<file path="config.mk">
export PLATFORM = asap7
export DESIGN_NAME = vote_demux
export DESIGN_NICKNAME = d
export VERILOG_FILES = /design/src/rtl/vote_demux_pkg.sv /design/src/rtl/sat_counter.sv /design/src/rtl/vote_demux.sv
export SDC_FILE = /design/constraint.sdc
export NUM_CORES = 1
export LEC_CHECK = 0
export BUFFER_PORTS_ARGS = -buffer_cell BUFx2_ASAP7_75t_R
export CORE_UTILIZATION = 55
export CORNER = BC
export DETAILED_ROUTE_END_ITERATION = 6
export GPL_TIMING_DRIVEN = 0
export PLACE_DENSITY = 0.81
export SYNTH_ARGS = -nofsm -noshare
export SYNTH_HDL_FRONTEND = slang
export SYNTH_SLANG_ARGS = --single-unit
</file>
<file path="constraint.sdc">
# times in ps, capacitances in fF
create_clock -name clk -period 240 [get_ports clk]
set_input_delay 24 -clock clk [delete_from_list [all_inputs] [get_ports clk]]
set_output_delay 24 -clock clk [all_outputs]
set_load 1 [all_outputs]
</file>
<file path="src/rtl/vote_demux_pkg.sv">
// Shared definitions for the ballot demux and the result/display logic that reads its tallies.
// State codes and the default tally width live here so both sides agree on them.
package vote_demux_pkg;

  typedef enum logic [1:0] {
    S_IDLE = 2'd0,
    S_EMIT = 2'd1,
    S_HOLD = 2'd2
  } state_t;

  localparam int DEF_CNT_W = 8;

  // Bits needed to count LOCKOUT-1 down to zero; at least one.
  function automatic int hold_w(input int lockout);
    return (lockout > 1) ? $clog2(lockout) : 1;
  endfunction

endpackage

</file>
<file path="src/rtl/sat_counter.sv">
// Per-lane saturating tally: holds at all-ones instead of wrapping.
// A clear takes priority over an increment on the same edge.
module sat_counter #(
  parameter int CNT_W = 8
) (
  input  logic             clk,
  input  logic             rst,
  input  logic             clr,
  input  logic             inc,
  output logic [CNT_W-1:0] q
);

  logic [CNT_W-1:0] r_q;

  always_ff @(posedge clk) begin
    if (rst)
      r_q <= '0;
    else if (clr)
      r_q <= '0;
    else if (inc && (r_q != {CNT_W{1'b1}}))
      r_q <= r_q + 1'b1;
  end

  assign q = r_q;

endmodule

</file>
<file path="src/rtl/vote_demux.sv">
// Registered 1-to-N ballot demux: steers one ballot to a lane strobe, keeps per-lane
// saturating tallies, and refuses new ballots for LOCKOUT cycles after each emit.
module vote_demux
  import vote_demux_pkg::*;
#(
  parameter int N_OUT   = 4,
  parameter int SEL_W   = 2,
  parameter int CNT_W   = DEF_CNT_W,
  parameter int LOCKOUT = 4
) (
  input  logic                   clk,
  input  logic                   rst,
  input  logic                   in_valid,
  output logic                   in_ready,
  input  logic [SEL_W-1:0]       in_sel,
  input  logic                   in_bit,
  input  logic                   tally_clr,
  output logic [N_OUT-1:0]       out_valid,
  output logic [N_OUT-1:0]       out_bit,
  output logic [N_OUT*CNT_W-1:0] tally,
  output logic                   sel_err,
  output logic                   busy
);

  localparam int              HW        = hold_w(LOCKOUT);
  localparam int              HOLD_INIT = (LOCKOUT > 0) ? LOCKOUT - 1 : 0;
  localparam logic [HW-1:0]   HOLD_LD   = HW'(HOLD_INIT);
  localparam logic [SEL_W:0]  N_OUT_L   = (SEL_W+1)'(N_OUT);

  state_t             r_state, w_next;
  logic [HW-1:0]      r_hold;
  logic [N_OUT-1:0]   r_out_valid, r_out_bit;
  logic               r_sel_err;
  logic [N_OUT-1:0]   w_hit;
  logic               w_sel_ok, w_accept;

  assign w_sel_ok = ({1'b0, in_sel} < N_OUT_L);
  assign w_accept = in_valid & in_ready;

  always_comb begin
    w_next   = r_state;
    in_ready = 1'b0;
    busy     = 1'b0;
    case (r_state)
      S_IDLE: begin
        in_ready = 1'b1;
        if (in_valid) w_next = S_EMIT;
      end
      S_EMIT: begin
        busy   = 1'b1;
        w_next = (LOCKOUT == 0) ? S_IDLE : S_HOLD;
      end
      S_HOLD: begin
        busy = 1'b1;
        if (r_hold == '0) w_next = S_IDLE;
      end
      default: w_next = S_IDLE;
    endcase
  end

  // Lane outputs are registered at the accept edge so they appear during EMIT.
  always_ff @(posedge clk) begin
    if (rst) begin
      r_state     <= S_IDLE;
      r_hold      <= '0;
      r_out_valid <= '0;
      r_out_bit   <= '0;
      r_sel_err   <= 1'b0;
    end else begin
      r_state <= w_next;
      if (r_state == S_EMIT)
        r_hold <= HOLD_LD;
      else if (r_state == S_HOLD && r_hold != '0)
        r_hold <= r_hold - 1'b1;
      if (w_accept) begin
        r_out_valid <= w_hit;
        r_out_bit   <= w_hit & {N_OUT{in_bit}};
        r_sel_err   <= ~w_sel_ok;
      end else begin
        r_out_valid <= '0;
        r_out_bit   <= '0;
        r_sel_err   <= 1'b0;
      end
    end
  end

  for (genvar i = 0; i < N_OUT; i++) begin : g_lane
    assign w_hit[i] = (in_sel == SEL_W'(i));
    sat_counter #(.CNT_W(CNT_W)) u_cnt (
      .clk (clk),
      .rst (rst),
      .clr (tally_clr),
      .inc (w_accept & w_hit[i] & in_bit),
      .q   (tally[i*CNT_W +: CNT_W])
    );
  end

  assign out_valid = r_out_valid;
  assign out_bit   = r_out_bit;
  assign sel_err   = r_sel_err;

endmodule

</file>
<file path="asap7_excerpts/config.mk">
# Some lines of asap7/config.mk
# A value set with ?= is a default, which the design's own settings replace.
export DONT_USE_CELLS          = *x1p*_ASAP7* *xp*_ASAP7*
export DONT_USE_CELLS          += SDF* ICG*
export IO_PLACER_H             ?= M4
export IO_PLACER_V             ?= M5
export PLACE_DENSITY ?= 0.60
export MIN_ROUTING_LAYER       ?= M2
export MIN_CLK_ROUTING_LAYER   ?= M4
export MAX_ROUTING_LAYER       ?= M7
</file>
<file path="asap7_excerpts/tech.lef">
# Some lines of asap7/lef/asap7_tech_1x_201209.lef
LAYER M2
  TYPE ROUTING ;
  DIRECTION HORIZONTAL ;
  WIDTH 0.018 ;
  PITCH 0.045 0.036 ;
END M2
LAYER M3
  TYPE ROUTING ;
  DIRECTION VERTICAL ;
  PITCH 0.036 ;
  WIDTH 0.018 ;
END M3
LAYER M4
  TYPE ROUTING ;
  DIRECTION HORIZONTAL ;
  PITCH 0.048 ;
  WIDTH 0.024 ;
END M4
LAYER M5
  TYPE ROUTING ;
  DIRECTION VERTICAL ;
  PITCH 0.048 ;
  WIDTH 0.024 ;
END M5
LAYER M6
  TYPE ROUTING ;
  DIRECTION HORIZONTAL ;
  PITCH 0.064 ;
  WIDTH 0.032 ;
END M6
LAYER M7
  TYPE ROUTING ;
  DIRECTION VERTICAL ;
  PITCH 0.064 ;
  WIDTH 0.032 ;
  TYPE ROUTING ;
  DIRECTION VERTICAL ;
END M7
# Some lines of asap7/lef/asap7sc7p5t_28_R_1x_220121a.lef
SITE asap7sc7p5t
  CLASS CORE ;
  SIZE 0.054 BY 0.270 ;
END asap7sc7p5t
</file>
<file path="asap7_excerpts/setRC.tcl">
# Some lines of asap7/setRC.tcl
# kohm/um and fF/um, for estimates until the routed wires are extracted.
set_layer_rc -layer M2 -resistance 4.62311E-02 -capacitance 1.84542E-01
set_layer_rc -layer M3 -resistance 3.63251E-02 -capacitance 1.53955E-01
set_layer_rc -layer M4 -resistance 2.03083E-02 -capacitance 1.89434E-01
set_layer_rc -layer M5 -resistance 1.93005E-02 -capacitance 1.71593E-01
set_layer_rc -layer M6 -resistance 1.18619E-02 -capacitance 1.76146E-01
set_layer_rc -layer M7 -resistance 1.25311E-02 -capacitance 1.47030E-01
set_wire_rc -signal -resistance 3.23151E-02 -capacitance 1.73323E-01
set_wire_rc -clock -resistance 5.13971E-02 -capacitance 1.44549E-01
</file>
<file path="asap7_excerpts/cells.lib">
/* Parts of the Liberty data used for synthesis and timing (excerpt, values as in the source).
   Cells: for some kinds of gate, the type with the most total area after synthesis (run 1). It also
   covers part of the worst setup path after synthesis (run 1). Some of that path's arcs have their
   delay table, with only the index points near the path's slews and loads. Further tables are
   examples, with their first few index points only. All files have the units and conditions of the
   first. Everything else is left out. */
/* asap7/lib/NLDM/asap7sc7p5t_AO_RVT_FF_nldm_211120.lib.gz */
library (asap7sc7p5t_AO_RVT_FF_nldm_211120) {
  delay_model : table_lookup;
  capacitive_load_unit (1,ff);
  leakage_power_unit : "1pW";
  time_unit : "1ps";
  voltage_unit : "1V";
  nom_temperature : 0;
  nom_voltage : 0.77;
  operating_conditions (PVT_0P77V_0C) {
    process : 1;
    temperature : 0;
    voltage : 0.77;
  }
  lu_table_template (delay_template_7x7_x1) {
    variable_1 : input_net_transition;
    variable_2 : total_output_net_capacitance;
  }
  cell (AO21x1_ASAP7_75t_R) {
    area : 0.08748;
    pin (Y) {
      direction : output;
      function : "(A1 * A2) + (B)";
      timing () {
        related_pin : "A2";
        timing_sense : positive_unate;
        timing_type : combinational;
        cell_rise (delay_template_7x7_x1) {
          index_1 ("20, 40");
          index_2 ("0.72, 1.44, 2.88");
          values ( \
            "15.9433, 18.2661, 22.3658", \
            "18.6427, 20.9522, 25.113" \
          );
        }
      }
    }
    pin (A1) {
      direction : input;
      capacitance : 0.620008;
    }
    pin (A2) {
      direction : input;
      capacitance : 0.634173;
    }
    pin (B) {
      direction : input;
      capacitance : 0.634463;
    }
  }
}
/* asap7/lib/NLDM/asap7sc7p5t_INVBUF_RVT_FF_nldm_220122.lib.gz */
library (asap7sc7p5t_INVBUF_RVT_FF_nldm_211120) {
  lu_table_template (delay_template_7x7_x1) {
    variable_1 : input_net_transition;
    variable_2 : total_output_net_capacitance;
  }
  cell (BUFx6f_ASAP7_75t_R) {
    area : 0.1458;
    pin (Y) {
      direction : output;
      function : "A";
      timing () {
        related_pin : "A";
        timing_sense : positive_unate;
        timing_type : combinational;
        cell_rise (delay_template_7x7_x1) {
          index_1 ("10, 20, 40");
          index_2 ("2.88, 5.76, 11.52, 23.04");
          values ( \
            "12.7552, 14.4453, 17.3573, 22.7503", \
            "15.2904, 17.0001, 19.9247, 25.3504", \
            "18.7636, 20.5212, 23.5191, 28.9429" \
          );
        }
      }
    }
    pin (A) {
      direction : input;
      capacitance : 1.33316;
    }
  }
  cell (INVx1_ASAP7_75t_R) {
    area : 0.04374;
    leakage_power () {
      value : 32.6162;
    }
    pin (Y) {
      direction : output;
      function : "!A";
    }
    pin (A) {
      direction : input;
      capacitance : 0.683716;
    }
  }
}
/* asap7/lib/NLDM/asap7sc7p5t_OA_RVT_FF_nldm_211120.lib.gz */
library (asap7sc7p5t_OA_RVT_FF_nldm_211120) {
  cell (OA211x2_ASAP7_75t_R) {
    area : 0.11664;
    leakage_power () {
      value : 109.87;
    }
    pin (Y) {
      direction : output;
      function : "(A1 * B * C) + (A2 * B * C)";
    }
    pin (A1) {
      direction : input;
      capacitance : 0.541166;
    }
    pin (A2) {
      direction : input;
      capacitance : 0.570419;
    }
    pin (B) {
      direction : input;
      capacitance : 0.437017;
    }
    pin (C) {
      direction : input;
      capacitance : 0.447261;
    }
  }
}
/* asap7/lib/NLDM/asap7sc7p5t_SIMPLE_RVT_FF_nldm_211120.lib.gz */
library (asap7sc7p5t_SIMPLE_RVT_FF_nldm_250407) {
  lu_table_template (delay_template_7x7) {
    variable_1 : input_net_transition;
    variable_2 : total_output_net_capacitance;
  }
  cell (AND3x1_ASAP7_75t_R) {
    area : 0.08748;
    cell_leakage_power : 64.4823;
    leakage_power () {
      value : 64.4823;
    }
    pin (Y) {
      direction : output;
      function : "(A * B * C)";
    }
    pin (A) {
      direction : input;
      capacitance : 0.653322;
    }
    pin (B) {
      direction : input;
      capacitance : 0.612447;
    }
    pin (C) {
      direction : input;
      capacitance : 0.645417;
    }
  }
  cell (AND5x2_ASAP7_75t_R) {
    area : 0.2916;
    pin (Y) {
      direction : output;
      function : "(A * B * C * D * E)";
      timing () {
        related_pin : "D";
        timing_sense : positive_unate;
        timing_type : combinational;
        cell_rise (delay_template_7x7) {
          index_1 ("5, 10, 20");
          index_2 ("5.76, 11.52");
          values ( \
            "35.7028, 44.7814", \
            "36.7205, 45.7916", \
            "38.3119, 47.3859" \
          );
        }
      }
    }
    pin (A) {
      direction : input;
      capacitance : 1.08663;
    }
    pin (B) {
      direction : input;
      capacitance : 1.0386;
    }
    pin (C) {
      direction : input;
      capacitance : 1.07039;
    }
    pin (D) {
      direction : input;
      capacitance : 1.03709;
    }
    pin (E) {
      direction : input;
      capacitance : 1.02537;
    }
  }
  cell (OR4x1_ASAP7_75t_R) {
    area : 0.10206;
    cell_leakage_power : 68.2901;
    leakage_power () {
      value : 68.2901;
    }
    pin (Y) {
      direction : output;
      function : "(A) + (B) + (C) + (D)";
    }
    pin (A) {
      direction : input;
      capacitance : 0.65693;
    }
    pin (B) {
      direction : input;
      capacitance : 0.613645;
    }
    pin (C) {
      direction : input;
      capacitance : 0.612334;
    }
    pin (D) {
      direction : input;
      capacitance : 0.630443;
    }
  }
}
/* asap7/lib/NLDM/asap7sc7p5t_SEQ_RVT_FF_nldm_220123.lib */
library (asap7sc7p5t_SEQ_RVT_FF_nldm_220123) {
  lu_table_template (delay_template_7x7) {
    variable_1 : input_net_transition;
    variable_2 : total_output_net_capacitance;
  }
  power_lut_template (passive_power_template_7x1) {
    variable_1 : input_transition_time;
  }
  cell (DFFHQNx1_ASAP7_75t_R) {
    area : 0.2916;
    leakage_power () {
      value : 150.698;
    }
    pin (QN) {
      direction : output;
      function : "IQN";
      timing () {
        related_pin : "CLK";
        timing_sense : non_unate;
        timing_type : rising_edge;
        cell_rise (delay_template_7x7) {
          index_1 ("5, 10");
          index_2 ("0.72, 1.44");
          values ( \
            "33.7549, 37.0862", \
            "35.3278, 38.6193" \
          );
        }
      }
    }
    pin (CLK) {
      direction : input;
      capacitance : 0.52201;
      internal_power () {
        when : "(!D * !QN)";
        fall_power (passive_power_template_7x1) {
          index_1 ("5, 10");
          values ( \
            "0.729938, 0.724046" \
          );
        }
      }
    }
    pin (D) {
      direction : input;
      capacitance : 0.62135;
    }
    ff (IQN,IQNN) {
      clocked_on : "CLK";
      next_state : "!D";
    }
  }
}
</file>
# Word-level counts from Yosys, hierarchy flattened
# Cells that the tools add are included.
[totals]
reg_bits = 44
word_cells = 56
[classes]
addsub = 5
eq_ne = 11
n_mux = 7
n_bitwise = 11
reduce_logical = 14
[ops]
columns = ["cell", "count"]
rows = [
  ["$add A8 B1 Y8 const B", 4],
  ["$ne A8 B8 Y1 const B", 4],
  ["$and A1 B1 Y1", 9],
  ["$mux W2", 4],
  ["$eq A2 B2 Y1 const B", 3],
  ["$logic_not A2 Y1", 3],
  ["$pmux W2 S3", 1],
  ["$reduce_or A2 Y1", 3],
  ["$logic_and A1 B1 Y1", 5],
  ["$and A4 B4 Y4", 1],
  ["$eq A2 B1 Y1 const B", 2],
  ["$ne A2 B2 Y1 const B", 2],
  ["$reduce_bool A2 Y1", 2],
  ["$mux W1", 2],
  ["$reduce_and A2 Y1", 1],
  ["$sub A2 B1 Y2 const B", 1],
  ["$not A1 Y1", 1],
]

# Longest topological paths before layout
# Gate-level depths: netlist (run 1).
[depth]
ltp_word = 6
ltp_mapped = 6

# By module
# Synthesis (run 1) repeated with hierarchy kept, for this count alone.
[hier_totals]
hier_cells = 227
area_unflattened_um2 = 28.693
[by_module_without_submodules]
columns = ["module", "instances", "cells_each", "area_each_um2", "seq_area_each_um2"]
rows = [
  ["sat_counter", 4, 42, 5.336, 2.333],
  ["vote_demux", 1, 59, 7.348, 3.499],
]

# Worst setup path after synthesis (run 1)
# No wires, ideal clock.
[synth_path]
kind = "reg-to-reg"
startpoint = "register r_state[1]"
endpoint = "register g_lane[2].u_cnt.r_q[5]"
setup_time_ps = 15.2
arrival_time_ps = 167.5
t_required_ps = 224.8
setup_slack_ps = 57.3
path_stages_with_launch = 7
path_buffers = 2
period_less_slack_ps = 182.7
cell_sequence = "DFFHQNx1 -> BUFx6f -> AND4x2 -> BUFx6f -> AND5x2 -> AO21x1 -> AND3x2"
[synth_between]
elab_chain_len = 6
[synth_rtl]
columns = ["item", "line", "rtl"]
rows = [
  ["start: declaration", "vote_demux.sv:30", "state_t r_state, w_next;"],
  ["start signal: assignment", "vote_demux.sv:70", "r_state <= w_next;"],
  ["$logic_not A2 Y1", "vote_demux.sv:44", "case (r_state)"],
  ["$mux W1", "vote_demux.sv:44", ""],
  ["$and A1 B1 Y1", "vote_demux.sv:38", "assign w_accept = in_valid & in_ready;"],
  ["$and A1 B1 Y1 (2 in a row)", "vote_demux.sv:93", ".inc (w_accept & w_hit[i] & in_bit),"],
  ["$logic_and A1 B1 Y1", "sat_counter.sv:20", "else if (inc && (r_q != {CNT_W{1'b1}}))"],
  ["end signal: assignment", "sat_counter.sv:21", "r_q <= r_q + 1'b1;"],
  ["end: declaration", "sat_counter.sv:13", "logic [CNT_W-1:0] r_q;"],
]
# Every way passes these cells.
# A chain may end at the register's enable or synchronous reset.

# Worst setup path after layout (run 1)
# Ends and elaborated chain as after synthesis.

# Cells and area after synthesis (run 1), for the excerpt's cell types
[synth_cells_by_type]
columns = ["cell", "count", "area_um2"]
rows = [
  ["DFFHQNx1", 44, 12.830],
  ["INVx1", 50, 2.187],
  ["OR4x1", 15, 1.531],
  ["AND3x1", 17, 1.487],
  ["OA211x2", 12, 1.400],
  ["AO21x1", 9, 0.787],
  ["AND5x2", 1, 0.292],
  ["BUFx6f", 2, 0.292],
  ["other types (23)", 108, 11.358],
  ["all cells", 258, 32.163],
]

# Cell delays on the worst setup path before layout (run 1)
# No wires, ideal clock.
[synth_path_start]
kind = "reg-to-reg"
launch_clock_arrival_ps = 0.0
[synth_arcs]
columns = ["cell", "arc", "edges", "in_slew_ps", "fanout", "load_cap_fF", "arc_delay_ps", "out_arrival_ps"]
rows = [
  ["DFFHQNx1", "CLK->QN", "rise->rise", 0.0, 1, 1.33, 35.1, 35.1],
  ["BUFx6f", "A->Y", "rise->rise", 16.7, 7, 5.22, 15.8, 50.9],
  ["AND4x2", "A->Y", "rise->rise", 8.8, 4, 3.37, 28.9, 79.8],
  ["BUFx6f", "A->Y", "rise->rise", 18.3, 10, 8.77, 18.1, 97.9],
  ["AND5x2", "D->Y", "rise->rise", 12.4, 5, 4.18, 34.6, 132.5],
  ["AO21x1", "A2->Y", "rise->rise", 20.4, 1, 0.61, 15.6, 148.1],
  ["AND3x2", "B->Y", "rise->rise", 7.5, 1, 0.62, 19.3, 167.5],
]
[synth_capture]
arrival_time_ps = 167.5
t_required_ps = 224.8
setup_slack_ps = 57.3

==> results of run 1 <==
-- per-layer routing --
layer	track usage [%]	wire length, um
M2	17.3	230
M3	15.0	263
M4	2.86	52
M5	2.79	26
M6	0	0
M7	0	0
-- power groups by stage --
| stage | Combinational (W) | Sequential [W] | Clock, W |
|---|---|---|---|
| floorplan | 0.0000304 | 0.000292 | 0 |
| global placement | 0.0000389 | 0.000292 | 0 |
| detailed placement | 0.0000391 | 0.000292 | 0 |
| CTS | 0.0000403 | 0.000281 | 0.000187 |
| global route | 0.0000417 | 0.000281 | 0.000193 |
| finish | 0.0000401 | 0.000281 | 0.000185 |
-- cell type report --
| cell class | count | area share [%] |
|---|---|---|
| Clock buffer | 8 | 2.47 |
| Inverter | 50 | 5.71 |
| Multi-Input combinational cell | 149 | 41.4 |
| Tie cell | 1 | 0.114 |
| Sequential cell | 44 | 33.5 |
| Timing Repair Buffer | 49 | 9.32 |
| Tap cell | 56 | 4.26 |
| Buffer | 14 | 3.20 |
-- synth_stat cells, drive strengths merged --
| cell | instances | area, um2 |
|---|---|---|
| INV | 50 | 2.19 |
| DFFHQN | 44 | 12.8 |
| AND3 | 19 | 1.79 |
| OR4 | 15 | 1.53 |
| BUF | 14 | 1.22 |
| NOR2 | 12 | 1.05 |
| OA211 | 12 | 1.40 |
| AND2 | 11 | 0.962 |
| OR3 | 11 | 0.962 |
| AO21 | 9 | 0.787 |
| AOI21 | 8 | 0.933 |
| OAI21 | 8 | 0.933 |
| NAND2 | 7 | 0.612 |
| OR2 | 6 | 0.525 |
| OR5 | 6 | 0.700 |
| NAND3 | 4 | 0.642 |
| OA21 | 4 | 0.408 |
| AND4 | 3 | 0.350 |
| AND5 | 3 | 0.525 |
| AOI211 | 3 | 0.525 |
| NOR3 | 3 | 0.481 |
| XNOR2 | 2 | 0.321 |
| AO221 | 1 | 0.146 |
| MAJ | 1 | 0.131 |
| TIELO | 1 | 0.0437 |
| XOR2 | 1 | 0.160 |
-- cell usage in the layout (no fill, tap or decap), drive strengths merged --
cell type  instances
OR4               15
AND5               3
OR5                6
DFFHQN            44
NAND2              7
NAND3              4
NOR2              12
AOI211             3
MAJ                1
AOI21              8
AO221              1
XNOR2              2
NOR3               3
BUF               71
OR3               11
XOR2               1
OA211             12
AO21               9
OAI21              8
AND2              11
TIELO              1
AND4               3
OR2                6
AND3              19
INV               50
OA21               4
-- timing repair --
| item | CTS | global route |
|---|---|---|
| hold buffers | 3 | 0 |
| setup buffers | 0 | 0 |
| resized for setup | 0 | 0 |
| endpoints found under the hold margin | 4 | 0 |
| endpoints found under the setup margin | 0 | 0 |
-- per-stage QoR --
step           std cells  utilization [%]  total power [W]
5_1_grt              371             66.6         0.000516
3_3_place_gp         360             64.5         0.000331
4_1_cts              371             66.6         0.000508
2_1_floorplan        258                -         0.000322
6_report             371             66.6         0.000506
3_5_place_dp         360             64.5         0.000331
-- sequential cells by signal (all words and copies together), names as in the netlist --
register	flops
r_hold	2
out_bit	4
out_valid	4
g_lane.u_cnt.q	32
r_state	2
-- worst max-delay path: stages, from the launching register on --
cell,delay [ps]
DFFHQNx1,43
BUFx6f,16
AND4x2,31
BUFx6f,19
AND5x2,36
AO21x1,16
AND3x2,19
-- worst paths after layout --
path	from	to	slack, ps	cells after the start
hold / removal	rst	r_state[1]$_SDFFE_PP0P_	5	3
hold reg to reg	g_lane[3].u_cnt.q[7]$_SDFFE_PP0P_	g_lane[3].u_cnt.q[7]$_SDFFE_PP0P_	39	1
setup / recovery	r_state[1]$_SDFFE_PP0P_	g_lane[2].u_cnt.q[5]$_SDFFE_PP0P_	48	6
setup reg to reg	r_state[1]$_SDFFE_PP0P_	g_lane[2].u_cnt.q[5]$_SDFFE_PP0P_	48	6
-- cells by family after synthesis --
| group | after synthesis | share of synthesized area [%] |
|---|---|---|
| and+or+nand+nor | 100 | 31.5 |
| buffers and inverters | 64 | 10.6 |
| AOI/OAI and AO/OA | 45 | 16.0 |
| DFF | 44 | 39.9 |
| xor gates and xnor gates | 3 | 1.50 |
| adders and majority gates | 1 | 0.408 |
| other | 1 | 0.136 |
==> impl_metrics.csv, run 1 <==
group,metric,value,unit
place,place_area,37.1,um2
finish,drive_above_1_share,36.2,%
clock_tree,cts.clk_slew.worst_paths,29,ps
finish,final_area,38.3,um2
grt,grt_max_degree,14,
pwr,peakVddDrop,0.00437,V
yosys,ys_seq_elements,44,
sta,relSlewSlack,86.0,%
grt,grt_pass1_vias,2228,
pwr,power_density,13200,nW/um2
pwr,p_sw,0.000114,W
setup_path,cp_max_fo,10,
finish,num-nets-final,321,
yosys,syn_area,32.2,um2
sta,setup_viol,0,
die,rows,28,
yosys,ys_types,31,
yosys,syn-num-nets,265,
routing,wirelength,572,um
grt,overflow,0,
die,ios,50,
die,design.die.area,93.1,um2
clock_tree,insertion_delay,40,ps
routing,drt-initial-drc-count,45,
finish,syn_to_final_growth,19.1,%
outcome,status,"finished, final reports clean",
setup_path,worstSetupStartpointType,"flop",
pwr,pwr-share-seq,55.5,%
routing,routedWlPerCell,1.54,um
pwr,power_switching_share,22.6,%
sta,finalClockSkew,3.72,ps
pwr,clkPwrFrac,36.5,%
clock_tree,numCtsBuffers,5,
routing,drcViolationCount,0,
sta,worst_slack,48.3,ps
place,io_buffers,46,
grt,grt_usage,7.76,%
setup_path,end_kind,"flop",
die,initial_core_util,55.9,%
finish,fillers,327,
min_path,min_path_type,"in2reg",
routing,dr_total_vias,2393,
clock_tree,cts.sink_count,44,
pwr,leakagePower,23.7,nW
clock_tree,clockBufferDepth,2,
place,hpwl,436,um
grt,grt_pass1_wl,924,um
place,pre_cts_slack,48.9,ps
yosys,seq_area_frac_synth,39.9,%
pwr,comb_power_share,7.9,%
run,maxCapViolCount,0,
routing,viasPerCell,6.45,
sta,grt_setup_unrepaired,"false",
sta,worst_pin_slew,44.9,ps
clock_tree,cts_root_buf,"BUFx2",
sta,hold_ws,5.13,ps
routing,ant_nets,0,
routing,first_pass_iters,4,
sta,timing.final.crit_share,79.9,%
die,die_h,9.65,um
die,die_x,9.65,um
setup_path,worstPathArrival,224,ps
sta,clock.fmax,5220,MHz
yosys,syn_area_per_cell,0.125,um2
sta,fin_setup_tns,0,ps
setup_path,critPathKind,"reg2reg",
sta,drv_slew,0,
yosys,postSynthCellCount,258,
yosys,synth_warnings,1,
die,coreArea,57.6,um2
sta,fin_crit,192,ps
finish,n_antenna_cell,0,
clock_tree,cts_tree,"done",
setup_path,cp_data_required_time,273,ps
finish,multi_input_area,15.9,um2
place,place_congestion,0.540,
clock_tree,ctsHtreeMaxLevel,2,
finish,area.sequential,12.8,um2
sta,finalHoldViolCount,0,
pwr,internal_power,0.000391,W
Power figures use the tool's default switching activity.
==> run 2, diff against run 1 <==
clock period = 183 ps   (was 240 ps; I/O delays follow)
==> run 2 against run 1 <==
Net effect:
- clock power up 31%
- largest power group unchanged
- die area unchanged
- critical path type unchanged
- worst hold slack got worse by 2.1 ps
- largest cell class unchanged
- setup slack worse by 44 ps
- sequential share of layout area decreased by 0.54 points
- cell area rose by 1.8%
- sequential power rose by 31%
- sequential cell count unchanged
- critical path depth down 2
- fmax grew 7.0%
- clock-buffer cell count is the same
- routed wire length up 1.4%
==> impl_metrics.csv, run 2 (synthesis gave the netlist of run 1 again) <==
group,metric,value,unit
place,io_buffers,46,
sta,clock.fmax,5580,MHz
clock_tree,numCtsBuffers,5,
outcome,status,"finished, final reports clean",
finish,syn_to_final_growth,21.2,%
run,maxCapViolCount,0,
place,place_area,37.1,um2
die,rows,28,
finish,mostFrequentLayoutCell,"BUFx2",
sta,relSlewSlack,85.9,%
pwr,power_switching_share,22.8,%
sta,finalClockSkew,3.83,ps
setup_path,worstSetupStartpointType,"flop",
routing,wirelength,580,um
pwr,peakVddDrop,0.00551,V
sta,drv_slew,0,
min_path,min_path_type,"in2reg",
finish,largest_reg_flops,32,
finish,final_area,39.0,um2
pwr,internal_power,0.000517,W
routing,dr_total_vias,2407,
die,initial_core_util,55.9,%
place,place_congestion,0.540,
setup_path,critPathKind,"reg2reg",
finish,final_cells,378,
routing,drt-initial-drc-count,29,
setup_path,crit_chain,"OR4x1 -> OA211x2 -> XNOR2x2 -> AND2x2",
sta,worst_pin_slew,45.2,ps
grt,grt_max_degree,14,
place,place_inst,360,
sta,finalHoldViolCount,0,
routing,viasPerCell,6.37,
finish,num-nets-final,328,
clock_tree,cts.sink_count,44,
place,pre_cts_slack,-8.10,ps
finish,drive_above_1_share,38.2,%
clock_tree,cts_root_buf,"BUFx2",
grt,grt_pass1_wl,939,um
grt,grt_pass1_vias,2286,
place,hpwl,436,um
setup_path,cp_data_required_time,215,ps
routing,drcViolationCount,0,
finish,post-route-util,67.7,%
die,die_h,9.65,um
clock_tree,clockBufferDepth,2,
pwr,clkPwrFrac,36.3,%
sta,worst_slack,3.87,ps
pwr,leakagePower,24.4,nW
die,ios,50,
clock_tree,insertion_delay,40,ps
die,coreArea,57.6,um2
grt,grt_usage,7.88,%
pwr,comb_power_share,8.6,%
routing,routedWlPerCell,1.53,um
sta,timing.final.crit_share,97.9,%
die,die_x,9.65,um
sta,fin_crit,179,ps
sta,setup_viol,0,
finish,layout_common_cells,"BUFx2, INVx1, DFFHQNx1, AND3x1, OR4x1",
die,design.die.area,93.1,um2
setup_path,cp_max_fo,8,
setup_path,max_stage_delay,56,ps
routing,first_pass_iters,4,
pwr,p_sw,0.000152,W
clock_tree,ctsHtreeMaxLevel,2,
pwr,power_density,17200,nW/um2
setup_path,worstPathArrival,211,ps
pwr,pwr-share-seq,55.0,%
finish,n_antenna_cell,0,
pwr,finalPower,0.000669,W
clock_tree,cts.clk_slew.worst_paths,30,ps
routing,ant_nets,0,
setup_path,cp_slowest_cell,"DFFHQNx1",
clock_tree,cts_tree,"done",
grt,overflow,0,
setup_path,end_kind,"flop",
sta,grt_setup_unrepaired,"false",
[run 2: area by class of cell]
type	count	area, um2
clock buffer	8	0.948
tap	56	1.63
inverter	50	2.19
multi-input combinational	149	15.9
tie	1	0.0437
sequential	44	12.8
fill	319	18.6
timing repair buffer	57	4.32
buffer	13	1.08
[run 2: metal layers]
layer / up-vias / routed length (um) / global-route usage [%]
M3: 117 / 269 / 15.5
M6: 0 / 0 / 0
M7: - / 0 / 0
M1: 996 / - / -
M4: 31 / 54 / 2.86
M2: 1263 / 231 / 17.2
M5: 0 / 24 / 2.79
[run 2: power by group through the flow]
stage	registers (W)	logic [W]	clock network, W
after detailed placement	0.000383	0.0000512	0
after global placement	0.000383	0.0000510	0
after global routing	0.000368	0.0000599	0.000254
after floorplan	0.000383	0.0000399	0
after CTS	0.000368	0.0000587	0.000245
final	0.000368	0.0000577	0.000243
[run 2: what timing repair did]
action                     CTS  global route
setup buffers                5             2
gates cloned                 0             0
resized for setup            2             1
setup endpoints to repair    4             9
hold buffers                 4             0
pin swaps                    3             0
hold endpoints to repair     4             0
[run 2: path summary, 6_finish.rpt]
kind,slack (ps),startpoint,to,cells after the start
max,4,g_lane[0].u_cnt.q[0]$_SDFFE_PP0P_,g_lane[0].u_cnt.q[1]$_SDFFE_PP0P_,4
min,3,in_valid,r_state[0]$_SDFFE_PP0P_,3
max reg2reg,4,g_lane[0].u_cnt.q[0]$_SDFFE_PP0P_,g_lane[0].u_cnt.q[1]$_SDFFE_PP0P_,4
min reg2reg,39,g_lane[3].u_cnt.q[7]$_SDFFE_PP0P_,g_lane[3].u_cnt.q[7]$_SDFFE_PP0P_,1
[run 2: through the flow]
step | TNS, ps | hold slack (ps)
global route | 0 | 2.50
detailed placement | -25.6 | 33.9
floorplan | 0 | 13.0
CTS | -0.443 | 2.75
global placement | -24.2 | 33.4
finish | 0 | 2.99
[run 2: worst max-delay path, delay by kind of cell (launching register included)]
kind	cells	cell delay, ps
flops	1	56
compound gates	1	31
simple gates	2	62
xor+xnor	1	21
==> run 3, diff against run 2 <==
CORE_UTILIZATION = 54   (was 55)
PLACE_DENSITY = 0.8   (was 0.81)
SYNTH_HIERARCHICAL = 1   (was default)
SYNTH_MINIMUM_KEEP_SIZE = 0   (was default)
==> run 3 against run 2 <==
Net effect:
- the run now ends with negative setup slack unresolved
- clock power fell by 37%
- fmax fell by 9.0%
- sequential share of layout area rose by 2.9 points
- worst hold slack improved by 0.43 ps
- sequential cell count did not move
- final cell count fell by 7.9%
- die area fell by 7.3%
- routed wire length fell by 13%
- global-route usage fell by 0.51 points
- critical path depth rose by 2
- total power fell by 15%
- critical path type unchanged
- highest routed layer unchanged
==> impl_metrics.csv, run 3 <==
group,metric,value,unit
grt,grt_pass1_vias,1991,
die,die_h,9.29,um
finish,num-nets-final,304,
clock_tree,cts.clk_slew.worst_paths,27,ps
die,initial_core_util,56.5,%
sta,finalHoldViolCount,0,
yosys,synth_flop_cell,"DFFHQNx1",
routing,viasPerCell,6.39,
sta,fin_setup_tns,-193,ps
finish,post-route-util,70.7,%
routing,drcViolationCount,0,
pwr,leakagePower,23.0,nW
yosys,synth_area_leaders,"DFFHQNx1, INVx1, OR3x1",
finish,multi_input_area,13.6,um2
clock_tree,ctsHtreeMaxLevel,2,
die,die_x,9.29,um
yosys,synth_common_cells,"INVx1, DFFHQNx1, OR3x1",
finish,area.sequential,12.9,um2
yosys,netlist.area_leader.share,44.7,%
min_path,hold_start,"in_valid",
routing,routedWlPerCell,1.45,um
grt,grt_max_degree,13,
setup_path,cp-startpoint,"r_state[0]$_SDFFE_PP0P_",
yosys,yosysMostFrequentCell,"INVx1",
run,maxCapViolCount,0,
sta,timing.final.crit_share,108,%
setup_path,worstSetupStartpointType,"flop",
finish,final_cells,348,
finish,layout_common_cells,"BUFx2, INVx1, DFFHQNx1, OR3x1, OA211x2",
sta,setup_viol,18,
yosys,ys_types,24,
setup_path,cp_slowest_cell,"DFFHQNx2",
yosys,ys_async_sr_fraction,0,%
yosys,syn_area,28.7,um2
yosys,syn-num-nets,234,
pwr,peakVddDrop,0.00326,V
outcome,status,"complete, but fails checks",
clock_tree,cts.sink_count,44,
finish,mostFrequentLayoutCell,"BUFx2",
yosys,synth_warnings,36,
clock_tree,cts_root_buf,"BUFx2",
routing,ant_nets,0,
setup_path,r2r-start,"r_state[0]$_SDFFE_PP0P_",
sta,fin_crit,197,ps
sta,worst_pin_slew,50.0,ps
yosys,synth_top_cell_by_area,"DFFHQNx1",
die,rows,26,
setup_path,end_kind,"flop",
routing,dr_total_vias,2222,
sta,relSlewSlack,84.4,%
clock_tree,clockBufferDepth,2,
die,coreArea,50.8,um2
yosys,seq_area_frac_synth,44.7,%
place,hpwl,356,um
setup_path,crit_chain,"AND4x2 -> AND3x4 -> INVx3 -> OR4x1 -> OR3x1 -> OA211x2",
routing,m4_length,50,um
grt,overflow,0,
setup_path,cp_max_fo,6,
sta,worst_slack,-13.7,ps
outcome,violations,"negative setup slack",
routing,m3_length,243,um
sta,clock.fmax,5080,MHz
grt,grt_pass1_wl,844,um
sta,grt_setup_unrepaired,"true",
clock_tree,numCtsBuffers,5,
routing,wirelength,505,um
place,place_congestion,0.536,
routing,first_pass_iters,4,
place,io_buffers,46,
finish,fillers,283,
pwr,power_density,15900,nW/um2
place,place_inst,325,
place,place_area,34.0,um2
finish,syn_to_final_growth,25.1,%
place,pre_cts_slack,-35.5,ps
clock_tree,cts_tree,"done",
routing,m2_length,195,um
min_path,min_path_type,"in2reg",
clock_tree,insertion_delay,39,ps
grt,grt_usage,7.37,%
setup_path,critPathKind,"reg2reg",
setup_path,worstPathArrival,236,ps
yosys,syn_area_per_cell,0.126,um2
finish,n_antenna_cell,0,
finish,final_area,35.9,um2
sta,finalClockSkew,3.62,ps
finish,largest_reg_flops,32,
die,design.die.area,86.3,um2
die,ios,50,
yosys,postSynthCellCount,227,
setup_path,cp_data_required_time,222,ps
routing,drt-initial-drc-count,26,
finish,drive_above_1_share,37.5,%
yosys,ys_seq_elements,44,
sta,drv_slew,0,
setup_path,max_stage_delay,46,ps
[run 3: changes by cell type in the layout (fill, tap and decap cells not counted), moves of 4 or more]
cell	delta
OR3x1	+14
OR4x1	-11
OAI21x1	+8
AND2x2	-7
OA211x2	+6
OR2x2	-6
AO21x1	-4
AOI21x1	-4
NAND3x1	-4
[run 3: final timing paths]
path / endpoint / depth (start not counted) / slack (ps)
max: g_lane[1].u_cnt/q[6]$_SDFFE_PP0P_ / 6 / -14
min: r_state[0]$_SDFFE_PP0P_ / 3 / 3
min reg2reg: g_lane[3].u_cnt/q[3]$_SDFFE_PP0P_ / 1 / 42
max reg2reg: g_lane[1].u_cnt/q[6]$_SDFFE_PP0P_ / 6 / -14
[run 3: layer usage]
metal | vias to the layer above | global-route usage (%) | part of all wire, %
M2 | 1143 | 16.4 | 39
M4 | 29 | 3.28 | 9.9
M1 | 916 | - | -
M6 | 0 | 0 | 0
M3 | 134 | 14.0 | 48
M7 | - | 0 | 0
M5 | 0 | 2.40 | 3.4
[run 3: repair_timing]
action	CTS	global route
gates cloned	0	0
hold endpoints to repair	10	0
resized for setup	0	1
hold buffers	6	0
setup endpoints to repair	24	22
pin swaps	16	5
setup buffers	11	0
[run 3: metrics by stage]
stage          hold WS [ps]  total power (W)
2_1_floorplan          13.6         0.000415
3_3_place_gp           39.9         0.000427
3_5_place_dp           40.1         0.000427
4_1_cts                2.27         0.000572
5_1_grt                1.28         0.000584
6_report               3.42         0.000569
[run 3: critical path, delay by kind of cell (launching register included)]
kind                   cells  cell delay, ps
AO/OA/AOI/OAI              1              23
buffers and inverters      1               5
flip-flops                 1              45
AND/OR/NAND/NOR            4             122
[run 3: power breakdown]
| group | switching, W | total, W | internal (W) |
|---|---|---|---|
| sequential | 0.00000287 | 0.000369 | 0.000366 |
| combinational | 0.0000266 | 0.0000493 | 0.0000227 |
| clock | 0.000107 | 0.000152 | 0.0000442 |
| total | 0.000137 | 0.000569 | 0.000433 |
[run 3: kinds of logic after synthesis]
kind of cell | share of synthesized area [%]
other | 0.152
AOI/OAI and AO/OA | 20.5
DFF | 44.7
and+or+nand+nor | 25.1
buffers and inverters | 9.04
xor gates and xnor gates | 0.559
[run 3: final cells by class]
type | instances | area share, %
clock buffers | 6 | 1.22
plain buffers | 4 | 1.02
tie cells | 1 | 0.122
flip-flops and latches | 44 | 35.8
multi-input cells | 127 | 37.8
repair buffers | 63 | 13.2
inverters | 51 | 6.54
well taps | 52 | 4.22
